--- config.mk ---
export PLATFORM = ihp-sg13g2
export DESIGN_NAME = alu_seq
export DESIGN_NICKNAME = d
export VERILOG_FILES = /design/src/rtl/alu_seq.sv
export SDC_FILE = /design/constraint.sdc
export NUM_CORES = 1
export LEC_CHECK = 0
export ABC_CLOCK_PERIOD_IN_PS = 3900
export BUFFER_PORTS_ARGS = -buffer_cell sg13g2_buf_2
export CAP_MARGIN = 20
export CORE_MARGIN = 25
export CORE_UTILIZATION = 55
export DETAILED_ROUTE_END_ITERATION = 12
export PLACE_DENSITY = 0.79
export SYNTH_ARGS = -nofsm -noshare
export SYNTH_HDL_FRONTEND = slang
export SYNTH_SLANG_ARGS = --single-unit
--- constraint.sdc ---
create_clock -name clk_i -period 3.9 [get_ports clk_i]
set_clock_uncertainty 0.2 [all_clocks]
set_input_delay 0.195 -clock clk_i [delete_from_list [all_inputs] [get_ports clk_i]]
set_output_delay 0.195 -clock clk_i [all_outputs]
set_load 0.05 [all_outputs]
--- src/rtl/alu_seq.sv ---
// alu_seq: registered ALU (AND/OR/NOR/ADD/SUB/SLT single-cycle, MULLO/MULHI shift-add) with start/ready/done handshake
// Ports: clk_i clock, rst_i async active-high reset, start_i/ctrl_i/src1_i/src2_i request sampled on accept,
//        ready_o idle, done_o one-cycle result pulse, result_o/zero_o/cout_o/overflow_o result and flags
module alu_seq #(
    parameter int WIDTH = 32
) (
    input  logic             clk_i,
    input  logic             rst_i,
    input  logic             start_i,
    input  logic [3:0]       ctrl_i,
    input  logic [WIDTH-1:0] src1_i,
    input  logic [WIDTH-1:0] src2_i,
    output logic             ready_o,
    output logic             done_o,
    output logic [WIDTH-1:0] result_o,
    output logic             zero_o,
    output logic             cout_o,
    output logic             overflow_o
);
    localparam int CW = $clog2(WIDTH);
    typedef enum logic {IDLE, MUL} state_t;
    state_t             r_state;
    logic [CW-1:0]      r_cnt;
    logic [2*WIDTH-1:0] r_mcand, r_acc, w_acc_nxt;
    logic [WIDTH-1:0]   r_mplier, w_b, w_res;
    logic [WIDTH:0]     w_sum;
    logic               r_hi, w_sub, w_ovf, w_cout, w_v, w_is_mul;
    always_comb begin
        w_sub     = ctrl_i == 4'b0110 || ctrl_i == 4'b0111;
        w_b       = w_sub ? ~src2_i : src2_i;
        w_sum     = {1'b0, src1_i} + {1'b0, w_b} + {{WIDTH{1'b0}}, w_sub};
        w_ovf     = (src1_i[WIDTH-1] == w_b[WIDTH-1]) && (w_sum[WIDTH-1] != src1_i[WIDTH-1]);
        // SLT uses sign xor overflow so it stays correct when A-B wraps
        w_res     = ctrl_i == 4'b0000 ? src1_i & src2_i :
                    ctrl_i == 4'b0001 ? src1_i | src2_i :
                    ctrl_i == 4'b1100 ? ~(src1_i | src2_i) :
                    (ctrl_i == 4'b0010 || ctrl_i == 4'b0110) ? w_sum[WIDTH-1:0] :
                    ctrl_i == 4'b0111 ? {{(WIDTH-1){1'b0}}, w_sum[WIDTH-1] ^ w_ovf} : '0;
        w_cout    = (ctrl_i == 4'b0010 || w_sub) && w_sum[WIDTH];
        w_v       = (ctrl_i == 4'b0010 || ctrl_i == 4'b0110) && w_ovf;
        w_is_mul  = ctrl_i == 4'b1000 || ctrl_i == 4'b1001;
        // multiplicand and multiplier shift each step, so bit 0 is multiplier bit[counter]
        w_acc_nxt = r_acc + (r_mplier[0] ? r_mcand : '0);
    end
    assign zero_o = result_o == '0;
    always_ff @(posedge clk_i or posedge rst_i) begin
        if (rst_i) begin
            r_state    <= IDLE;
            r_cnt      <= '0;
            r_mcand    <= '0;
            r_mplier   <= '0;
            r_acc      <= '0;
            r_hi       <= 1'b0;
            ready_o    <= 1'b1;
            done_o     <= 1'b0;
            result_o   <= '0;
            cout_o     <= 1'b0;
            overflow_o <= 1'b0;
        end else begin
            done_o <= 1'b0;
            if (r_state == IDLE && start_i && ready_o) begin
                if (w_is_mul) begin
                    r_mcand  <= {{WIDTH{1'b0}}, src1_i};
                    r_mplier <= src2_i;
                    r_acc    <= '0;
                    r_cnt    <= '0;
                    r_hi     <= ctrl_i[0];
                    r_state  <= MUL;
                    ready_o  <= 1'b0;
                end else begin
                    result_o   <= w_res;
                    cout_o     <= w_cout;
                    overflow_o <= w_v;
                    done_o     <= 1'b1;
                end
            end else if (r_state == MUL) begin
                r_acc    <= w_acc_nxt;
                r_mcand  <= r_mcand << 1;
                r_mplier <= r_mplier >> 1;
                r_cnt    <= r_cnt + 1'b1;
                // last iteration loads the result directly from the final sum
                if (r_cnt == CW'(WIDTH - 1)) begin
                    result_o   <= r_hi ? w_acc_nxt[2*WIDTH-1:WIDTH] : w_acc_nxt[WIDTH-1:0];
                    overflow_o <= !r_hi && (|w_acc_nxt[2*WIDTH-1:WIDTH]);
                    cout_o     <= 1'b0;
                    done_o     <= 1'b1;
                    ready_o    <= 1'b1;
                    r_state    <= IDLE;
                end
            end
        end
    end
endmodule
* After elaboration in Yosys (flattened, before gate mapping)
Index checks and enable logic that the tools add are counted.
** Word-level totals
- Flip-flop bits (word level) :: 203
- Input bits :: 71
- Logic and storage cells :: 97
** Operators by class
- Add/sub/neg operators :: 4
- Equal/unequal tests :: 12
- Mux-type cells :: 44
- Bitwise operators :: 6
- Reduce and logical (&&, ||, !) cells :: 20
** Operator list (count)
- $mux 64 :: 7
- $mux 32 :: 13
- $add 64x64->64 :: 1
- $not 32->32 :: 2
- $add 32x32->33 :: 1
- $add 33x1->33 :: 1
- $and 32x32->32 :: 1
- $logic_not 32->1 :: 1
- $or 32x32->32 :: 1
- $reduce_or 32->1 :: 1
- $mux 1 :: 21
- $mux 5 :: 3
- $eq 4x4->1 const B :: 3
- $eq 4x3->1 const B :: 2
- $logic_and 1x1->1 :: 6
- $reduce_and 3->1 :: 2
- $add 5x1->5 const B :: 1
- $eq 5x5->1 const B :: 1
- $eq 4x1->1 const B :: 1
- $eq 4x2->1 const B :: 1
- $logic_not 4->1 :: 1
- $logic_or 1x1->1 :: 4
- $ne 2x2->1 const B :: 2
- $reduce_and 2->1 :: 2
- 6 further kinds :: 7

* Longest topological paths before layout
- Depth in word-level cells :: 15
- Mapped depth :: 32
- Gate-level depth less buffers :: 22

* Worst setup path after synthesis
OpenSTA, ideal clock, no wires.
- Kind :: input-to-reg
- Start point :: in ctrl_i[3]
- End point :: reg overflow_o
- Data arrival time :: 3619 ps
- Required time :: 3572 ps
- Path slack :: -46 ps
- Cell stages on the path :: 31
- Path buffers :: 9
- Cell sequence :: buf_16 > nand3b_1 > buf_8 > buf_16 > xnor2_1 > a221oi_1 > o21ai_1 > buf_1 > or4_1 > nand3_1 > a221oi_1 > buf_4 > or4_1 > buf_4 > a221oi_1 > and4_1 > a22oi_1 > buf_4 > nand4_1 > nand4_1 > a221oi_1 > a22oi_1 > nor4_2 > o21ai_1 > buf_4 > o21ai_1 > nand4_1 > buf_4 > nor4_2 > a21oi_1 > a22oi_1
** On the way
- Word-level cells in the longest chain between the ends :: 10
- Elaborated cells on any way between the ends :: 19
** RTL lines
- start, declared :: line 10 : input logic [3:0] ctrl_i,
- $eq 4x3->1 (on tied branches) :: line 29, 40
- $logic_or 1x1->1 :: line 29 : w_sub = ctrl_i == 4'b0110 || ctrl_i == 4'b0111;
- $mux 32 :: line 30 : w_b = w_sub ? ~src2_i : src2_i;
- $add 32x32->33 :: line 31 : w_sum = {1'b0, src1_i} + {1'b0, w_b} + {{WIDTH{1'b0}}, w_sub};
- $add 33x1->33 :: line 31
- $ne 1x1->1 :: line 32 : w_ovf = (src1_i[WIDTH-1] == w_b[WIDTH-1]) && (w_sum[WIDTH-1] != src1_i[WIDTH-1]);
- $logic_and 1x1->1 :: line 32
- $logic_and 1x1->1 :: line 40 : w_v = (ctrl_i == 4'b0010 || ctrl_i == 4'b0110) && w_ovf;
- $mux 1 :: line 62 : if (w_is_mul) begin
- $mux 1 :: line 61 : if (r_state == IDLE && start_i && ready_o) begin
- end signal, assigned :: line 73 : overflow_o <= w_v;
- end signal, assigned :: line 84 : overflow_o <= !r_hi && (|w_acc_nxt[2*WIDTH-1:WIDTH]);
- end, declared :: line 18 : output logic overflow_o
Parallel ways exist; a longest one is shown, timed or not. The select of a mux whose other input is x is not followed.
A chain may end at the register's enable or synchronous reset.

* Worst setup path after layout
- Start point :: in ctrl_i[3]
- End point :: reg result_o[30]
** On the way
- Word-level cells in the longest chain between the ends :: 11
- Elaborated cells on any way between the ends :: 22
** RTL lines
- $eq 4x3->1 (on tied branches) :: line 29, 37
- $logic_or 1x1->1 :: line 29
- $mux 32 :: line 30
- $add 32x32->33 :: line 31
- $add 33x1->33 :: line 31
- $mux 32 :: line 37 : (ctrl_i == 4'b0010 || ctrl_i == 4'b0110) ? w_sum[WIDTH-1:0] :
- $mux 32 :: line 36 : ctrl_i == 4'b1100 ? ~(src1_i | src2_i) :
- $mux 32 :: line 35 : ctrl_i == 4'b0001 ? src1_i | src2_i :
- $mux 32 :: line 34 : w_res = ctrl_i == 4'b0000 ? src1_i & src2_i :
- $mux 32 :: line 62
- $mux 32 :: line 61
- end signal, assigned :: line 71 : result_o <= w_res;
- end signal, assigned :: line 83 : result_o <= r_hi ? w_acc_nxt[2*WIDTH-1:WIDTH] : w_acc_nxt[WIDTH-1:0];
- end, declared :: line 15 : output logic [WIDTH-1:0] result_o,
Parallel ways exist; a longest one is shown, timed or not. The select of a mux whose other input is x is not followed.

==> metrics.md <==
| Metric | Value |
|---|---|
| Psw | 4.413 mW |
| Synth unique cells | 35 |
| Clk slew on worst S/H paths | 0.03 ns |
| Layout cell share with drive strength beyond 1 | 7.521% |
| Total die area | 97,410 sq um |
| Sequential area share after synthesis | 26.32% |
| Crit Path Class | primary input to flip-flop |
| Starting DRT DRC Count | 2,354 |
| Crit path capture type | flip-flop |
| # diodes | 0 |
| H-Tree Depth | 2 |
| Initial Utilization | 56.20% |
| Placed Cells | 3,439 |
| Setup WS post-layout | -0.1229 ns |
| Worst reg2reg setup slack | -0.07 ns |
| Pwr Total | 11.47 mW |
| Final Cell Area | 42,540 sq um |
| Yosys top cell by area | dfrbpq_1 |
| Post-place instance area | 39,940 sq um |
| Drt pass-1 iters | 5 |
| Boundary pin count | 108 |
| Input/output buffers | 107 |
| Final #Nets | 3,620 |
| Fin crit share | 103.2% |
| WL final | 96.74 mm |
| Top post-synthesis cells by count | buf_1, o21ai_1, nand2_1, a21oi_1, dfrbpq_1 |
| Rel. slew slack | 81.14% |
| N_taps | 0 |
| Maximum vdd drop | 7578 uV |
| Grt total ovfl | 0 |
| First-pass GRT wire length | 146.1 mm |
| CTS tree | built |
| Placeable Area | 67,240 sq um |
| Synth Cell Area | 37,790 sq um |
| Post-Layout Cell Count | 3,550 |
| Power Density | 269.7 nW/um^2 |
| Comb pwr share | 45.0% |
| Clk root buf | buf_8 |
| Post-detailed-route count of antenna-violating nets | 0 |
| Leak | 1779 nW |
| Chip Width | 312.1 microns |
| Overall routing resource usage | 12.23% |
| Die Ht | 312.1 microns |
| Failing checks | negative setup slack |
| Hold Path Class | primary input to flip-flop |
| Yosys warns | 1 |
| TNS Setup | -0.4748 ns |
| Internal power | 7.058 mW |
| Drt drc | 0 |
| RSZ-0062 raised after global routing | true |
| DP Worst Slack | -0.3806 ns |
| Vias in the first global route | 21,835 |
| Routability congestion estimate | 0.5222 |
| Clk buf depth | 3 |
| Post-Synthesis Cells | 3,151 |
| Slew at the pin closest to its max-slew limit | 0.4730 ns |
| Via Count | 24,373 |
| Worst reg2reg endpoint | overflow_o$_DFFE_PP0P_ |
| Syn nets | 3,222 |
| Fin crit period | 4.023 ns |
| Util after Layout | 63.26% |
| Top cell type's share of synthesized area | 26.32% |
| Outcome | complete, but fails checks |
| Hold path endpoint | r_mplier[4]$_DFFE_PP0P_ |
| Worst R2R Start | r_mplier[0]$_DFFE_PP0P_ |
| Synthesis-to-layout area growth | 12.57% |
| Top-count cell post-synth | buf_1 |
| Max Used Layer | Metal5 |
| Critical path launch point type | primary input |
| Hold Worst Slack | 0.04263 ns |
| DR WL Metal4 | 11.35 mm |
| Std cell rows | 68 |
| Largest net degree at the start of global routing | 9 |
| FF+latch count, synth | 203 |
| Clk network pwr share | 15.8% |
| Initial antenna violation count | 0 |
| Routed len/inst | 27.25 microns |
| Sw frac | 38.47% |
| Dpl hpwl | 77.18 mm |
| Average cell area after synthesis | 11.99 sq um |
| DRT Metal2 WL | 45.20 mm |
| Cts bufs inserted | 31 |
| Fmax | 248.6 MHz |
| Top_reg_cell synth | dfrbpq_1 |
| Sequential power share | 39.3% |
| Metal3 wire length | 40.06 mm |
| Slew Limit Fails | 0 |
| Pins over their fanout limit | 0 |
| Max-cap violation count | 0 |
| Ranking of synthesized cells by area | dfrbpq_1, o21ai_1, buf_1 |
| Min-delay src | src2_i[4] |
| Worst-Skew Late Latency | 0.32 ns |
| Final hold vios | 0 |
| Req. time, crit path | 3.86 ns |
| Worst Path Max Fanout | 4 |
| R2r worst-path depth | 26 |
| Vias/cell | 6.866 |
| # fillers | 3,560 |
| Arrival time at the worst endpoint | 3.99 ns |
| Finish-stage setup viols | 9 |
| Setup crit start | ctrl_i[3] |
| Hold Path Stages | 5 |
| TritonCTS Sinks | 203 |
[layout make-up]
class / count / area, sq um / area share, %
clock buffer: 34 / 1433 / 3.370
inverter: 179 / 981.6 / 2.308
multi-input combinational: 2339 / 23640 / 55.58
sequential: 203 / 9950 / 23.39
timing repair buffer: 795 / 6530 / 15.35
[metal layers]
| metal | GRT usage, % | up-vias |
|---|---|---|
| Metal1 | - | 11659 |
| Metal2 | 30.53 | 11027 |
| Metal3 | 17.98 | 1669 |
| Metal4 | 1.865 | 18 |
| Metal5 | 0 | - |
[registers in the layout (all words and copies together), names as in the netlist]
| register | count |
|---|---|
| overflow_o | 1 |
| ready_o | 1 |
| cout_o | 1 |
| r_hi | 1 |
| r_state | 1 |
| r_mcand | 64 |
| r_cnt | 5 |
| done_o | 1 |
| r_mplier | 32 |
| result_o | 32 |
| r_acc | 64 |
[what timing repair did]
action / 4_1_cts / 5_1_grt
setup endpoints to repair: 7 / 16
hold buffers: 10 / 0
resized for setup: 6 / 71
hold endpoints to repair: 13 / 0
pin swaps: 11 / 103
setup buffers: 7 / 61
[placed cells by master (no fill, tap or decap), types with 8 or more instances in the layout]
cell type,instances
buf_1,600
o21ai_1,369
nand2_1,301
a21oi_1,215
dfrbpq_1,200
nor2_1,184
inv_1,175
a22oi_1,160
buf_2,159
xnor2_1,136
and2_1,113
nand3_1,110
a21o_1,108
nor2b_1,98
xor2_1,96
nor3_1,96
a221oi_1,78
or2_1,46
nand2b_1,43
nand4_1,35
buf_16,32
mux2_1,30
and3_1,17
nand3b_1,17
buf_8,16
a21oi_2,15
nor4_1,14
and4_1,13
buf_4,12
or4_1,11
nor4_2,10
dlygate4sd3_1,10
or3_1,8
[worst max path at each step]
stage | to | slack, ns | depth (start not counted)
after floorplan | overflow_o$_DFFE_PP0P_ | 0.003 | 31
after global placement | overflow_o$_DFFE_PP0P_ | -0.19 | 28
after detailed placement | overflow_o$_DFFE_PP0P_ | -0.38 | 27
after CTS | overflow_o$_DFFE_PP0P_ | -0.03 | 26
after global routing | result_o[30]$_DFFE_PP0P_ | -0.33 | 27
final | result_o[30]$_DFFE_PP0P_ | -0.12 | 28
[worst max-delay path: stages]
cell and delay [ns]:
buf_16 0.06, nand3b_1 0.19, buf_2 0.14, o21ai_1 0.13, a221oi_1 0.15, buf_1 0.11
o21ai_1 0.12, buf_2 0.12, a21oi_2 0.06, and4_1 0.10, o21ai_1 0.19, buf_2 0.15
nand3_1 0.07, a22oi_1 0.16, buf_1 0.11, a21o_1 0.14, nand3b_1 0.10, o21ai_1 0.18
nand4_1 0.17, a22oi_1 0.20, a21o_1 0.19, nand4_1 0.22, nand2_1 0.12, a21o_1 0.15
nand4_1 0.14, a22oi_1 0.13, nand2b_1 0.10, nand4_1 0.11
[kinds of logic after synthesis]
logic type	Yosys count	share of synthesized area, %
AND/OR/NAND/NOR	1131	25.92
AO/OA/AOI/OAI	946	25.67
buffers and inverters	609	11.73
XOR/XNOR	232	8.913
flip-flops	203	26.32
multiplexers	30	1.441
[power groups by stage]
stage               combinational (mW)  clock [mW]  sequential, mW
detailed placement                4.88           0            4.50
CTS                               4.93        1.81            4.49
floorplan                         3.47           0            4.31
finish                            5.16        1.81            4.51
global placement                  4.71           0            4.46
global route                      5.59        1.89            4.58
Power figures use the tool's default switching activity.
